$ cat src/rtl/ex_muldiv_ctrl.sv
// EX-stage multiply/divide sequencer: owns HI/LO, runs a one-bit-per-cycle
// shift-add multiply or restoring divide, and stalls the pipeline while busy.
module ex_muldiv_ctrl #(
  parameter int WIDTH = 32,
  parameter int CNT_W = 6
) (
  input  logic             clk,
  input  logic             nrst,
  input  logic [3:0]       i_EX_ctrl_MDOp,
  input  logic             i_EX_ctrl_Flush,
  input  logic [WIDTH-1:0] i_EX_data_RSData,
  input  logic [WIDTH-1:0] i_EX_data_RTData,
  output logic             o_HZ_ctrl_Stall,
  output logic [WIDTH-1:0] o_MEM_data_MDOut,
  output logic             o_MEM_data_DivZero,
  output logic             o_MD_busy,
  output logic [WIDTH-1:0] o_HI,
  output logic [WIDTH-1:0] o_LO
);

  typedef enum logic [1:0] {
    S_IDLE,
    S_ITER,
    S_FIX
  } state_e;

  localparam logic [3:0] OP_MULT  = 4'd1;
  localparam logic [3:0] OP_MULTU = 4'd2;
  localparam logic [3:0] OP_DIV   = 4'd3;
  localparam logic [3:0] OP_DIVU  = 4'd4;
  localparam logic [3:0] OP_MTHI  = 4'd5;
  localparam logic [3:0] OP_MTLO  = 4'd6;
  localparam logic [3:0] OP_MFHI  = 4'd7;
  localparam logic [3:0] OP_MFLO  = 4'd8;

  state_e state_q, state_d;

  logic [WIDTH-1:0] hi_q, hi_d;
  logic [WIDTH-1:0] lo_q, lo_d;
  logic [WIDTH-1:0] acc_q, acc_d;
  logic [WIDTH-1:0] a_q, a_d;
  logic [WIDTH-1:0] b_q, b_d;
  logic [CNT_W-1:0] cnt_q, cnt_d;
  logic             div_q, div_d;
  logic             neg_q, neg_d;
  logic             rneg_q, rneg_d;
  logic             dz_q, dz_d;

  logic             op_v, busy;
  logic             is_md, is_dv, sgn;
  logic             rt_zero, start;
  logic             rs_s, rt_s;
  logic [WIDTH-1:0] rs_mag, rt_mag;
  logic [WIDTH:0]   sum, trial;
  logic [2*WIDTH-1:0] prod;
  logic [WIDTH-1:0] quo, rem;

  assign op_v = (i_EX_ctrl_MDOp >= OP_MULT)
             && (i_EX_ctrl_MDOp <= OP_MFLO)
             && !i_EX_ctrl_Flush;
  assign busy = (state_q != S_IDLE);

  assign is_md = (i_EX_ctrl_MDOp >= OP_MULT)
              && (i_EX_ctrl_MDOp <= OP_DIVU);
  assign is_dv = (i_EX_ctrl_MDOp == OP_DIV)
              || (i_EX_ctrl_MDOp == OP_DIVU);
  assign sgn   = (i_EX_ctrl_MDOp == OP_MULT)
              || (i_EX_ctrl_MDOp == OP_DIV);

  assign rt_zero = (i_EX_data_RTData == '0);
  assign start   = op_v && !busy && is_md
                && !(is_dv && rt_zero);
  assign dz_d    = op_v && !busy && is_dv && rt_zero;

  assign rs_s   = sgn && i_EX_data_RSData[WIDTH-1];
  assign rt_s   = sgn && i_EX_data_RTData[WIDTH-1];
  assign rs_mag = rs_s ? -i_EX_data_RSData
                       : i_EX_data_RSData;
  assign rt_mag = rt_s ? -i_EX_data_RTData
                       : i_EX_data_RTData;

  always_ff @(posedge clk) begin
    if (!nrst) state_q <= S_IDLE;
    else       state_q <= state_d;
  end

  always_comb begin
    state_d = state_q;
    unique case (state_q)
      S_IDLE: if (start) state_d = S_ITER;
      S_ITER: if (cnt_q == CNT_W'(1)) state_d = S_FIX;
      S_FIX:  state_d = S_IDLE;
      default: state_d = S_IDLE;
    endcase
  end

  always_comb begin
    o_HZ_ctrl_Stall    = op_v && busy;
    o_MD_busy          = busy;
    o_MEM_data_DivZero = dz_q;
    o_HI               = hi_q;
    o_LO               = lo_q;
    o_MEM_data_MDOut   = '0;
    unique case (1'b1)
      op_v && (i_EX_ctrl_MDOp == OP_MFHI):
        o_MEM_data_MDOut = hi_q;
      op_v && (i_EX_ctrl_MDOp == OP_MFLO):
        o_MEM_data_MDOut = lo_q;
      default: ;
    endcase
  end

  always_comb begin
    hi_d   = hi_q;
    lo_d   = lo_q;
    acc_d  = acc_q;
    a_d    = a_q;
    b_d    = b_q;
    cnt_d  = cnt_q;
    div_d  = div_q;
    neg_d  = neg_q;
    rneg_d = rneg_q;
    sum    = {1'b0, acc_q} + {1'b0, b_q};
    trial  = {acc_q, a_q[WIDTH-1]} - {1'b0, b_q};
    prod   = {acc_q, a_q};
    if (neg_q) prod = -prod;
    quo    = neg_q  ? -a_q   : a_q;
    rem    = rneg_q ? -acc_q : acc_q;
    unique case (state_q)
      S_IDLE: begin
        if (start) begin
          acc_d  = '0;
          a_d    = is_dv ? rs_mag : rt_mag;
          b_d    = is_dv ? rt_mag : rs_mag;
          cnt_d  = CNT_W'(WIDTH);
          div_d  = is_dv;
          neg_d  = rs_s ^ rt_s;
          rneg_d = rs_s;
        end
        if (op_v && (i_EX_ctrl_MDOp == OP_MTHI))
          hi_d = i_EX_data_RSData;
        if (op_v && (i_EX_ctrl_MDOp == OP_MTLO))
          lo_d = i_EX_data_RSData;
      end
      S_ITER: begin
        cnt_d = cnt_q - CNT_W'(1);
        if (div_q) begin
          // restoring step: keep the trial difference only when it did not borrow
          if (!trial[WIDTH]) begin
            acc_d = trial[WIDTH-1:0];
            a_d   = {a_q[WIDTH-2:0], 1'b1};
          end else begin
            acc_d = {acc_q[WIDTH-2:0], a_q[WIDTH-1]};
            a_d   = {a_q[WIDTH-2:0], 1'b0};
          end
        end else if (a_q[0]) begin
          acc_d = sum[WIDTH:1];
          a_d   = {sum[0], a_q[WIDTH-1:1]};
        end else begin
          acc_d = {1'b0, acc_q[WIDTH-1:1]};
          a_d   = {acc_q[0], a_q[WIDTH-1:1]};
        end
      end
      S_FIX: begin
        if (div_q) begin
          lo_d = quo;
          hi_d = rem;
        end else begin
          {hi_d, lo_d} = prod;
        end
      end
      default: ;
    endcase
  end

  always_ff @(posedge clk) begin
    if (!nrst) begin
      hi_q   <= '0;
      lo_q   <= '0;
      acc_q  <= '0;
      a_q    <= '0;
      b_q    <= '0;
      cnt_q  <= '0;
      div_q  <= 1'b0;
      neg_q  <= 1'b0;
      rneg_q <= 1'b0;
      dz_q   <= 1'b0;
    end else begin
      hi_q   <= hi_d;
      lo_q   <= lo_d;
      acc_q  <= acc_d;
      a_q    <= a_d;
      b_q    <= b_d;
      cnt_q  <= cnt_d;
      div_q  <= div_d;
      neg_q  <= neg_d;
      rneg_q <= rneg_d;
      dz_q   <= dz_d;
    end
  end

endmodule

$ cat config.mk
export PLATFORM = ihp-sg13g2
export DESIGN_NAME = ex_muldiv_ctrl
export DESIGN_NICKNAME = d
export VERILOG_FILES = /design/src/rtl/ex_muldiv_ctrl.sv
export SDC_FILE = /design/constraint.sdc
export NUM_CORES = 1
export LEC_CHECK = 0
export BUFFER_PORTS_ARGS = -buffer_cell sg13g2_buf_2
export CAP_MARGIN = 10
export CORE_ASPECT_RATIO = 0.9
export CORE_MARGIN = 20
export CORE_UTILIZATION = 64
export CTS_CLUSTER_DIAMETER = 80
export DETAILED_ROUTE_END_ITERATION = 16
export GPL_TIMING_DRIVEN = 0
export PLACE_DENSITY_LB_ADDON = 0.12
export SLEW_MARGIN = 20
export SYNTH_ARGS = -nofsm -noshare
export SYNTH_HDL_FRONTEND = slang
export SYNTH_SLANG_ARGS = --single-unit
export TNS_END_PERCENT = 1
$ cat constraint.sdc
create_clock -name clk -period 5.6 [get_ports clk]
set_clock_uncertainty 0.05 [all_clocks]
set_input_delay 1.12 -clock clk [delete_from_list [all_inputs] [get_ports clk]]
set_output_delay 1.12 -clock clk [all_outputs]
set_load 0.1 [all_outputs]
---- Word-level counts from Yosys, hierarchy flattened ----
Cells that the tools add are included.
word-level totals
  flip-flop bits (word level) ............. 172
  output and inout port bits .............. 99
  word-level logic and storage cells ...... 97
  input port bits ......................... 71
operators by class
  reduce and logical (&&, ||, !) cells .... 31
  multiplexer cells ....................... 29
  bitwise operators ....................... 1
  add/sub/neg operators ................... 8
  equal/unequal tests ..................... 14
  magnitude comparators ................... 3
operators with widths
  operator                                                                             count
  32-bit two-way mux                                                                   17
  32-bit case mux with 2 select lines                                                  5
  32-bit negation                                                                      4
  64-bit two-way mux                                                                   1
  64-bit negation                                                                      1
  32-bit by 32-bit adder with 33-bit output                                            1
  33-bit by 32-bit subtractor with 33-bit output                                       1
  32-bit zero test                                                                     1
  4-bit by 3-bit == test with 1-bit output, second input constant                      4
  1-bit logical AND                                                                    16
  6-bit case mux with 2 select lines                                                   1
  2-bit AND reduction                                                                  5
  2-bit inequality test, second input constant                                         4
  6-bit by 1-bit == test with 1-bit output, second input constant                      1
  6-bit two-way mux                                                                    1
  2-bit nonzero test                                                                   3
  6-bit by 1-bit subtractor with 6-bit output, second input constant                   1
  4-bit by 1-bit == test with 1-bit output, second input constant                      1
  4-bit by 2-bit == test with 1-bit output, second input constant                      1
  4-bit == test, second input constant                                                 1
  4-bit by 1-bit greater-or-equal comparator with 1-bit output, second input constant  1
  4-bit by 3-bit less-or-equal comparator with 1-bit output, second input constant     1
  4-bit less-or-equal comparator, second input constant                                1
  2-bit two-way mux                                                                    2
  other kinds (8)                                                                      11

---- Depth between registers and ports, before layout ----
Gate-level depths: netlist (run 1).
  depth after elaboration ................. 8
  mapped depth ............................ 23
  gate-level depth less buffers ........... 15

---- Worst setup path after synthesis (run 1) ----
Ideal clock, no wire load.
  path type ............................... input to register
  start ................................... input port i_EX_data_RTData[0]
  end ..................................... register acc_q[28]
  setup time .............................. 0.128 ns
  required time ........................... 5.422 ns
  setup slack ............................. 1.992 ns
  cell stages on the path ................. 23
  arrival time ............................ 3.430 ns
  cells stage by stage .................... buf_2 > nor4_1 > and4_1 > buf_1 > and4_1 > buf_2 > and4_1 > buf_1 > nand4_1 > buf_2 > nor4_2 > and3_1 > buf_2 > nand3_1 > and3_1 > buf_2 > nor2_1 > nor2_1 > nor2_1 > buf_4 > buf_8 > a22oi_1 > o21ai_1
between the ends
  cells in the longest elaborated chain, start to end .. 6
ends and longest elaborated chain
  what                                    line  RTL
  start: declaration                      12    input logic [WIDTH-1:0] i_EX_data_RTData,
  32-bit zero test                        70    assign rt_zero = (i_EX_data_RTData == '0);
  1-bit logical AND                       72    && !(is_dv && rt_zero);
  1-bit zero test                         72
  1-bit logical AND                       72
  2-bit inequality test (no source line)  n/a
  2-bit AND reduction (no source line)    n/a
  end signal: assignment                  180   acc_q <= '0;
  end signal: assignment                  191   acc_q <= acc_d;
  end: declaration                        40    logic [WIDTH-1:0] acc_q, acc_d;
No other way between the ends.
A chain may end at the register's enable or synchronous reset.

---- Worst setup path after layout (run 1) ----
  start ................................... input port i_EX_data_RTData[1]
  end ..................................... register a_q[10]
between the ends
  cells in the longest elaborated chain, start to end .. 6
  elaborated cells between the ends (all ways) .. 11
  those cells by class .................... 1 x add/sub; 1 x eq/ne; 4 x mux; 5 x reduce/logical
ends and longest elaborated chain
  what                                                                     line  RTL
  parallel branches: the longest is 6 deep, another holds 32-bit negation  n/a
  end signal: assignment                                                   181   a_q <= '0;
  end signal: assignment                                                   192   a_q <= a_d;
  end: declaration                                                         41    logic [WIDTH-1:0] a_q, a_d;
Several ways; the timed one is not identified. The select of a mux whose other input is x is not followed.

==> results of run 1 <==
[worst reg2reg max path, stage delays in order (launching register included)]
cell and delay (ns):
dfrbpq_1 0.18, buf_8 0.09, or4_1 0.21, buf_4 0.10
nor4_2 0.20, nand4_1 0.17, buf_2 0.13, or4_1 0.25
or4_1 0.23, buf_4 0.10, nor4_2 0.25, nor2b_2 0.13
or4_1 0.19, buf_4 0.09, or4_1 0.19, buf_4 0.10
or4_1 0.19, buf_4 0.09, nor4_2 0.16, nand2_1 0.10
o21ai_1 0.12, xnor2_1 0.18, o21ai_1 0.09
[sequential cells by signal, indices dropped and copies added (netlist names)]
| register | count |
|---|---|
| o_HI | 32 |
| div_q | 1 |
| neg_q | 1 |
| rneg_q | 1 |
| acc_q | 32 |
| a_q | 32 |
| state_q | 2 |
| cnt_q | 6 |
| o_LO | 32 |
| o_MEM_data_DivZero | 1 |
| b_q | 32 |
[final timing paths]
path	depth (start not counted)	to	start	slack, ns
hold / removal	1	cnt_q[4]$_SDFFE_PN0P_	cnt_q[4]$_SDFFE_PN0P_	0.27
setup reg to reg	22	o_HI[31]$_SDFFE_PN0P_	a_q[1]$_SDFFE_PN0P_	1.91
hold reg to reg	1	cnt_q[4]$_SDFFE_PN0P_	cnt_q[4]$_SDFFE_PN0P_	0.27
setup / recovery	24	a_q[10]$_SDFFE_PN0P_	i_EX_data_RTData[1]	1.08
[cell families (layout without fill, tap and decap cells)]
logic type	Yosys count	in the layout	synth area share (%)
flip-flops	172	172	29.04
AO/OA/AOI/OAI	507	507	17.06
AND/OR/NAND/NOR	903	903	25.82
multiplexers	80	80	5.003
buffers and inverters	407	758	10.49
XOR/XNOR	251	251	12.56
other	1	172	0.02502
[power by group through the flow]
stage | Combinational, W | Clock [W] | Sequential [W]
after global placement | 0.000582 | 0 | 0.00174
final | 0.000661 | 0.00131 | 0.00173
after floorplan | 0.000423 | 0 | 0.00176
after global routing | 0.000700 | 0.00136 | 0.00173
after CTS | 0.000635 | 0.00130 | 0.00173
after detailed placement | 0.000628 | 0 | 0.00175
[layout make-up]
type | count | area (um^2)
multi-input combinational | 1741 | 17540
fill | 1982 | 9874
sequential | 172 | 8426
buffer | 310 | 2515
timing repair buffer | 290 | 2362
clock buffer | 49 | 1504
tie | 172 | 1248
inverter | 97 | 528.0
clock inverter | 12 | 65.32
[metal layers]
layer / vias up / wire length, um / GRT usage (%)
Metal1: 8628 / - / -
Metal2: 8547 / 37030 / 40.78
Metal3: 1539 / 42240 / 31.08
Metal4: 155 / 10690 / 2.374
Metal5: - / 2774 / 1.306
[placed cells by master, fill, tap and decap left out, types with 15 or more instances in the layout]
| master | n |
|---|---|
| a21o_1 | 15 |
| a21oi_1 | 177 |
| a221oi_1 | 31 |
| a22oi_1 | 72 |
| and2_1 | 59 |
| buf_1 | 397 |
| buf_16 | 16 |
| buf_2 | 183 |
| buf_4 | 15 |
| buf_8 | 38 |
| dfrbpq_1 | 172 |
| inv_1 | 109 |
| mux2_1 | 80 |
| nand2_1 | 220 |
| nand2b_1 | 33 |
| nand3_1 | 38 |
| nor2_1 | 332 |
| nor2b_1 | 33 |
| nor3_1 | 90 |
| nor4_1 | 17 |
| o21ai_1 | 212 |
| or2_1 | 21 |
| tiehi | 172 |
| xnor2_1 | 174 |
| xor2_1 | 77 |
[metrics by stage]
step	area, um^2	worst slack [ns]	util [%]	hold WS, ns	power (W)
global route	34190	0.9683	77.59	0.2927	0.003791
floorplan	30260	1.992	-	0.2311	0.002187
global placement	31540	1.329	71.59	0.2545	0.002326
finish	34190	1.076	77.59	0.2687	0.003705
detailed placement	32620	0.9126	74.03	0.2622	0.002374
CTS	34190	1.261	77.59	0.2698	0.003663
==> run metrics, run 1 <==
final net count approximately 2,900; CP arrival 4.71 ns; Core Area 44,060 um^2; post-route ant nets 0; final hold viol count 0; H-Tree Depth 5; worst-skew pair later-pin latency around 0.39 ns; post-route insts no fill about 2,800; Switching Fraction between 20% and 30%; final slew viol count 0; RSZ-0062 raised after global routing false; Die Width 264.4 um; Final Critical Period 4.524 ns; mapped cell area slightly below 30,000 um^2; CP Buf/Inv Count 12; failing checks max-fanout violations; pin count of the biggest net entering global routing 17; Most used DFF post-synth dfrbpq_1; first-pass GRT wire length 133,900 um; Reg power frac around 47%; top-area cell type share of the netlist area 29.04%; Netlist cell types 33; Clock Power Share 35.5%; clock sink count about 170; drt pass-1 iters 5; n_diodes 0; top cells by count, synth 332 x nor2_1, 249 x buf_1, 220 x nand2_1, 212 x o21ai_1, 177 x a21oi_1; crit end category register; pins over their fanout limit 1; CP max stage cell nor4_1; VDD IR max 2608 uV; cell taking the most area after synthesis dfrbpq_1; Synth Warn # 1; dpl cells 2,782; drt total wl 92,740 um; Worst Hold Class reg -> reg; vias in the first global route between 15,000 and 20,000; Area contributors post-synth dfrbpq_1 29%, xnor2_1 8.7%, nor2_1 8.3%, o21ai_1 6.6%, buf_1 6.2%; Max stage delay on crit path 0.35 ns; startpoint types primary input; Comb power frac 17.8%; syn avg cell area 12.50 um^2; CTS Buf Count 49; cells after synthesis 2,321; via density per instance about 6.6; total gr overflow 0; worst-margin pin slew 0.4704 ns; hold buffer count at CTS 0; Critical Path Fanout Max 8; CTS root buf buf_8; P_int 0.002812 W; port bufs 142; I/O Pins 170; TAP cells 0; Tcrit/Tclk final 80.79%; Reg clk slew, reported paths 0.03 ns; WL/cell 32.62 um; Max transition margin 81.24%; Setup-failing EPs final 0; number of gates resized after cts 0; row cnt 52; crit-path cells buf_2, nor4_1, and4_1, buf_1, and4_1, buf_2, and4_1, buf_1, nand4_1, buf_2, nor4_2, and3_1, buf_2, nand3_1, and3_1, buf_2, o21ai_1, buf_1, buf_8, buf_1, buf_4, buf_1, nor2_1, nor3_1; GRT Util Overall 18.63%; outcome complete, but fails checks; Leak 816.0 nW; DPL Wire Length 76,100 um; sequential share of the synthesized area between 20% and 30%; most common cell in the netlist nor2_1; Crit Path Category in -> reg; Pwr Density around 110 nW/um^2; Setup Buffers After CTS 0; TritonCTS clock tree done; CP Data Required Time 5.79 ns; Final GP Congestion 0.5989; #FFs+latches synth around 170; via count roughly 19,000; DR iter-0 viols between 2,000 and 2,500; largest delay contributor family on the critical path simple AND/OR/NAND/NOR gates; setup TNS 0 ns; NetSw around 0.00089 W; Initial Util 65.85%; share of cells above drive strength 1 9.075%; die height 242.0 um; Fmax 221.0 MHz; max-cap violation count 0; Die ar. 63,990 um^2; DR DRC count 0; Longest Clk Path Bufs 3; area grow syn2layout 17.83%; initial antenna violation count 0
Power figures use the tool's default switching activity.
==> inputs of run 2 (changes only) <==
--- a/config.mk
+++ b/config.mk
@@ -5,11 +5,12 @@
 export SDC_FILE = /design/constraint.sdc
 export NUM_CORES = 1
 export LEC_CHECK = 0
+export ABC_AREA = 1
 export BUFFER_PORTS_ARGS = -buffer_cell sg13g2_buf_2
 export CAP_MARGIN = 10
 export CORE_ASPECT_RATIO = 0.9
 export CORE_MARGIN = 20
-export CORE_UTILIZATION = 64
+export CORE_UTILIZATION = 62
 export CTS_CLUSTER_DIAMETER = 80
 export DETAILED_ROUTE_END_ITERATION = 16
 export GPL_TIMING_DRIVEN = 0
==> constraint.sdc (replaced) <==
create_clock -name clk -period 4.6 [get_ports clk]
set_clock_uncertainty 0.05 [all_clocks]
set_input_delay 0.92 -clock clk [delete_from_list [all_inputs] [get_ports clk]]
set_output_delay 0.92 -clock clk [all_outputs]
set_load 0.1 [all_outputs]
==> run 2 against run 1 <==
Net effect:
- the flow still finishes with violations (max-fanout violations)
- sequential share of layout area decreased by 0.18 points
- first-iteration DRC count increased by 16%
- critical path type unchanged
- highest routed layer unchanged
- design area increased by 0.81%
- synthesized cell count increased by 6.2%
- combinational power increased by 28%
- core utilization increased by 0.46 points
- setup slack got worse by 1.1 ns
- clock-buffer cell count unchanged
==> run metrics, run 2 <==
reg2reg path depth 44; setup ws final between 0.02 and 0.025 ns; DR iter-0 viols around 2,500; FF-to-FF End o_HI[28]$_SDFFE_PN0P_; cell mode on critical path nor2_2; crit end category register; Die Width 264.8 um; drt total wl roughly 100,000 um; Metal3 wire len 46,150 um; WL Metal4 ~14,000 um; Worst Hold Class reg -> reg; Longest Clk Path Bufs 3; Reg clk slew, reported paths approximately 0.030 ns; Pwr Density 132.1 nW/um^2; H-Tree Depth 5; WL Metal2 37,710 um; die height ~240 um; pin count of the biggest net entering global routing 17; Fmax 218.5 MHz; mapped cell area 28,200 um^2; initial antenna violation count 0; hold buffer count at CTS 0; DR DRC count 0; CTS Buf Count 49; first-pass GRT wire length 142,000 um; sequential share of the synthesized area between 20 and 30%; Final Critical Period between 4 and 5 ns; Simple-Gate Fraction of Synth Area 27.44%; Area contributors post-synth dfrbpq_1 30%, a21oi_1 12%, nand2_1 11%, o21ai_1 8.0%, buf_1 4.9%; top-area cell type share of the netlist area 29.88%; Reg-to-Reg Start a_q[0]$_SDFFE_PN0P_; post-route ant nets 0; share of cells above drive strength 1 12.11%; Critical Path Fanout Max 8; Initial Util 63.87%; Max stage delay on crit path approximately 0.13 ns; CP arrival 4.77 ns; cells after synthesis 2,466; total gr overflow 0; worst slack, placed -1.409 ns; Comb power frac between 10% and 20%; Reg power frac around 46%; Compound-Gate Fraction of Synth Area 24.78%; RSZ-0062 raised after global routing true; n_diodes 0; I/O Pins 170; failing checks max-fanout violations; drt pass-1 iters 5; DPL Wire Length around 82,000 um; pins over their fanout limit 1; Setup-failing EPs final 0; worst-skew pair later-pin latency 0.38 ns; startpoint types primary input; Netlist cell types 32; clock sink count 172; Crit Path Category in -> reg; syn avg cell area 11.44 um^2; most frequent cells in the layout 423 x nand2_1, 356 x a21oi_1, 344 x buf_1; multiplexer share of the synthesized area 0.06434%; Most used DFF post-synth dfrbpq_1; area grow syn2layout 22.20%; design area 34,460 um^2; vias in the first global route 18,670; sink of the worst hold path cnt_q[2]$_SDFFE_PN0P_; Core Area 44,160 um^2; Final Core Density 78.05%; most common cell after layout, fill and taps aside nand2_1; row cnt 52; Die ar. 64,170 um^2; final net count 3,100; Clock Power Share 35.2%; largest family of logic cells by synthesized area simple AND/OR/NAND/NOR gates; P_int 0.003403 W; final slew viol count 0; NetSw 0.001149 W; GRT Util Overall 19.74%; Switching Fraction 25.24%; most common cell in the netlist nand2_1; max-cap violation count 0; via density per instance around 6.8; Tcrit/Tclk final 99.50%; R2R Setup Slk 0.11 ns; final hold viol count 0; CP max stage cell nor3_2; TritonCTS clock tree done; Max transition margin 73.87%; Area after DPL 32,040 um^2; top cells by count, synth 426 x nand2_1, 359 x a21oi_1, 252 x inv_1, 250 x o21ai_1, 191 x buf_1; worst-margin pin slew 0.6551 ns; WL/cell 32.95 um; TAP cells 0; Leak 811.8 nW; xor/xnor share of the synthesized area 5.920%; CP Data Required Time around 4.8 ns; VDD IR max 5301 uV; outcome complete, but fails checks; hold path start cnt_q[2]$_SDFFE_PN0P_; Final GP Congestion 0.6011; Synth Warn # 1; port bufs 164; via count 20,540; cell taking the most area after synthesis dfrbpq_1; CTS root buf buf_8; hold path cells 2; #FFs+latches synth 172
-- run 2: how the worst max path moves through the flow --
stage / startpoint / end / slack [ns] / cells past startpoint
6_report: i_EX_data_RTData[2] / a_q[12]$_SDFFE_PN0P_ / 0.02 / 49
5_1_grt: i_EX_data_RTData[2] / a_q[29]$_SDFFE_PN0P_ / -0.26 / 49
4_1_cts: acc_q[0]$_SDFFE_PN0P_ / acc_q[4]$_SDFFE_PN0P_ / 0.008 / 45
3_5_place_dp: i_EX_data_RTData[1] / acc_q[18]$_SDFFE_PN0P_ / -1.41 / 50
3_3_place_gp: i_EX_data_RTData[1] / acc_q[16]$_SDFFE_PN0P_ / -0.31 / 47
2_1_floorplan: i_EX_data_RTData[0] / acc_q[18]$_SDFFE_PN0P_ / 0.37 / 47
-- run 2: what timing repair did --
| action | 4_1_cts | 5_1_grt |
|---|---|---|
| gates cloned | 0 | 0 |
| setup buffers | 2 | 27 |
| pin swaps | 2 | 30 |
| setup endpoints to repair | 106 | 109 |
| gates resized for setup | 28 | 82 |
-- run 2: power groups by stage --
stage	logic [W]	registers, W	clock network [W]
3_3_place_gp	0.000686	0.00212	0
5_1_grt	0.000887	0.00211	0.00165
4_1_cts	0.000761	0.00210	0.00158
6_report	0.000847	0.00211	0.00160
2_1_floorplan	0.000472	0.00213	0
3_5_place_dp	0.000751	0.00212	0
-- run 2: worst max-delay path, delay by kind of cell --
kind	cells	cell delay, ns
simple gates	28	2.48
buf+inv	18	1.10
compound gates	3	0.26
-- run 2: cell families after synthesis --
logic type	Yosys count
and+or+nand+nor	944
buffers and inverters	493
DFF	172
other	1
muxes	1
AOI/OAI and AO/OA	740
xor gates and xnor gates	115
-- run 2: area by class of cell --
type                       instances  area (um^2)
multi-input combinational       1800        16520
fill                            2059         9691
sequential                       172         8432
timing repair buffer             346         3210
buffer                           227         2010
clock buffer                      49         1504
inverter                         261         1473
tie                              172         1248
clock inverter                    12        65.32
-- run 2: metrics by stage --
step	cells	hold slack [ns]	total power (W)	TNS, ns
6_report	3039	0.2713	0.004552	0
5_1_grt	3039	0.2843	0.004646	-18.67
4_1_cts	3017	0.2737	0.004441	0
3_5_place_dp	2954	0.2656	0.002872	-114.28
3_3_place_gp	2801	0.2538	0.002805	-24.55
2_1_floorplan	2637	0.2335	0.002606	0
-- run 2: metal layers --
metal | global-route usage [%] | vias up | part of all wire [%]
Metal5 | 0.2542 | - | 2.0
Metal4 | 3.770 | 180 | 14
Metal3 | 34.22 | 1936 | 46
Metal2 | 41.72 | 9188 | 38
Metal1 | - | 9231 | -
==> inputs of run 3 (changes only) <==
--- a/config.mk
+++ b/config.mk
@@ -5,7 +5,6 @@
 export SDC_FILE = /design/constraint.sdc
 export NUM_CORES = 1
 export LEC_CHECK = 0
-export ABC_AREA = 1
 export BUFFER_PORTS_ARGS = -buffer_cell sg13g2_buf_2
 export CAP_MARGIN = 10
 export CORE_ASPECT_RATIO = 0.9
==> run 3 against run 2 <==
Net effect:
- the run still ends with max-fanout violations unresolved
- via count is 8.9% lower
- die area grew 2.4%
- first-iteration DRC count shrank 17%
- combinational power down 4.7%
- maximum frequency rose by 6.7%
- wire length is 7.1% lower
- setup slack better by 0.29 ns
- largest power group unchanged
==> run metrics, run 3 (synthesis results as in run 1) <==
Longest Clk Path Bufs 3; Switching Fraction 24.07%; NetSw between 0.001 and 0.0015 W; Comb power frac around 18%; port bufs approximately 140; Reg power frac 46.7%; P_int 0.003423 W; Worst Hold Class reg -> reg; DR iter-0 viols 2,044; CP Data Required Time 4.78 ns; setup TNS 0 ns; via density per instance approximately 6.6; Final Core Density 75.00%; share of cells above drive strength 1 9.075%; final slew viol count 0; Reg clk slew, reported paths roughly 0.030 ns; number of gates resized after cts 0; drt total wl approximately 93,000 um; I/O Pins 170; startpoint types primary input; Critical Path Fanout Max 8; Fmax 233.2 MHz; pin count of the biggest net entering global routing 17; Pwr Density 131.9 nW/um^2; most frequent cells in the layout 397 x buf_1, 332 x nor2_1, 220 x nand2_1; CP arrival around 4.5 ns; RSZ-0062 raised after global routing false; most common cell after layout, fill and taps aside buf_1; final hold viol count 0; post-route insts no fill 2,843; worst-margin pin slew 0.4157 ns; Clock Power Share 35.4%; Die Width 268.0 um; Final Critical Period around 4.3 ns; CTS root buf buf_8; row cnt 53; GR Layer Usage Metal4 around 2.2%; TAP cells 0; Setup-failing EPs final 0; Core Area roughly 46,000 um^2; clock sink count 172; area grow syn2layout 17.83%; Crit Path Category in -> reg; via count 18,710; max-cap violation count 0; failing checks max-fanout violations; n_diodes 0; die height about 250 um; DR DRC count 0; WL/cell 32.73 um; Metal3 Use GR 30.65%; pins over their fanout limit 1; post-route ant nets 0; Filler cells 2,169; outcome complete, but fails checks; Metal2 GRT Util roughly 39%; grt peak-use layer Metal2; H-Tree Depth 5; GRT Util Overall 18.04%; reg2reg path depth 22; total power between 0.004 and 0.005 W; first-pass GRT wire length 134,700 um; CTS Buf Count 49; vias in the first global route approximately 18,000; drt pass-1 iters 5; initial antenna violation count 0; dpl cells between 2,000 and 3,000; hold buffer count at CTS 0; Setup Buffers After CTS 0; total gr overflow 0; hold path cells 1; Die ar. 65,730 um^2; Tcrit/Tclk final 93.21%; Min Hold Slack between 0.2 and 0.3 ns; Max transition margin 83.42%; Final GP Congestion 0.5992; TritonCTS clock tree done; Initial Util 63.65%; worst-skew pair later-pin latency 0.38 ns; crit end category register; DPL Wire Length 76,990 um; VDD IR max between 5000 and 6000 uV; Leak 895.1 nW; final net count 2,904
==> run 3: through the flow <==
stage / cell area [um^2] / worst slack, ns
2_1_floorplan: 30260 / 1.192
3_3_place_gp: 31540 / 0.5486
3_5_place_dp: 32620 / 0.09243
4_1_cts: 34190 / 0.5088
5_1_grt: 34190 / 0.2068
6_report: 34190 / 0.3121
==> run 3: worst paths after layout <==
path | startpoint | end | slack (ns)
max reg2reg | a_q[0]$_SDFFE_PN0P_ | o_HI[31]$_SDFFE_PN0P_ | 0.94
min reg2reg | cnt_q[4]$_SDFFE_PN0P_ | cnt_q[4]$_SDFFE_PN0P_ | 0.27
max | i_EX_data_RTData[0] | a_q[9]$_SDFFE_PN0P_ | 0.31
min | cnt_q[4]$_SDFFE_PN0P_ | cnt_q[4]$_SDFFE_PN0P_ | 0.27
==> run 3: routing by layer <==
metal,up-vias,wire (um)
Metal1,8644,-
Metal2,8525,37590
Metal3,1423,43150
Metal4,119,10050
Metal5,-,2279
==> run 3: worst max-delay path, cell delays in order <==
cell     delay, ns
buf_2         0.10
nor4_1        0.32
and4_1        0.23
buf_1         0.10
and4_1        0.16
buf_2         0.09
and4_1        0.16
buf_1         0.10
nand4_1       0.25
buf_2         0.18
nor4_2        0.21
and3_1        0.19
buf_2         0.09
nand3_1       0.08
and3_1        0.11
buf_2         0.08
o21ai_1       0.08
buf_1         0.11
buf_8         0.09
buf_1         0.23
buf_4         0.19
buf_1         0.19
nor2_1        0.08
nor3_1        0.13
==> run 3: power groups by stage <==
stage / sequential [W] / combinational [W] / clock, W
after floorplan: 0.00215 / 0.000515 / 0
after global placement: 0.00212 / 0.000713 / 0
after detailed placement: 0.00212 / 0.000770 / 0
after CTS: 0.00211 / 0.000777 / 0.00158
after global routing: 0.00211 / 0.000857 / 0.00165
final: 0.00211 / 0.000807 / 0.00160
==> run 3: layout make-up <==
type	count	area, um^2	share of cell area (%)
clock buffer	49	1504	4.400
tie	172	1248	3.651
clock inverter	12	65.32	0.1911
sequential	172	8426	24.65
multi-input combinational	1741	17540	51.30
timing repair buffer	290	2362	6.910
buffer	310	2515	7.356
inverter	97	528.0	1.544
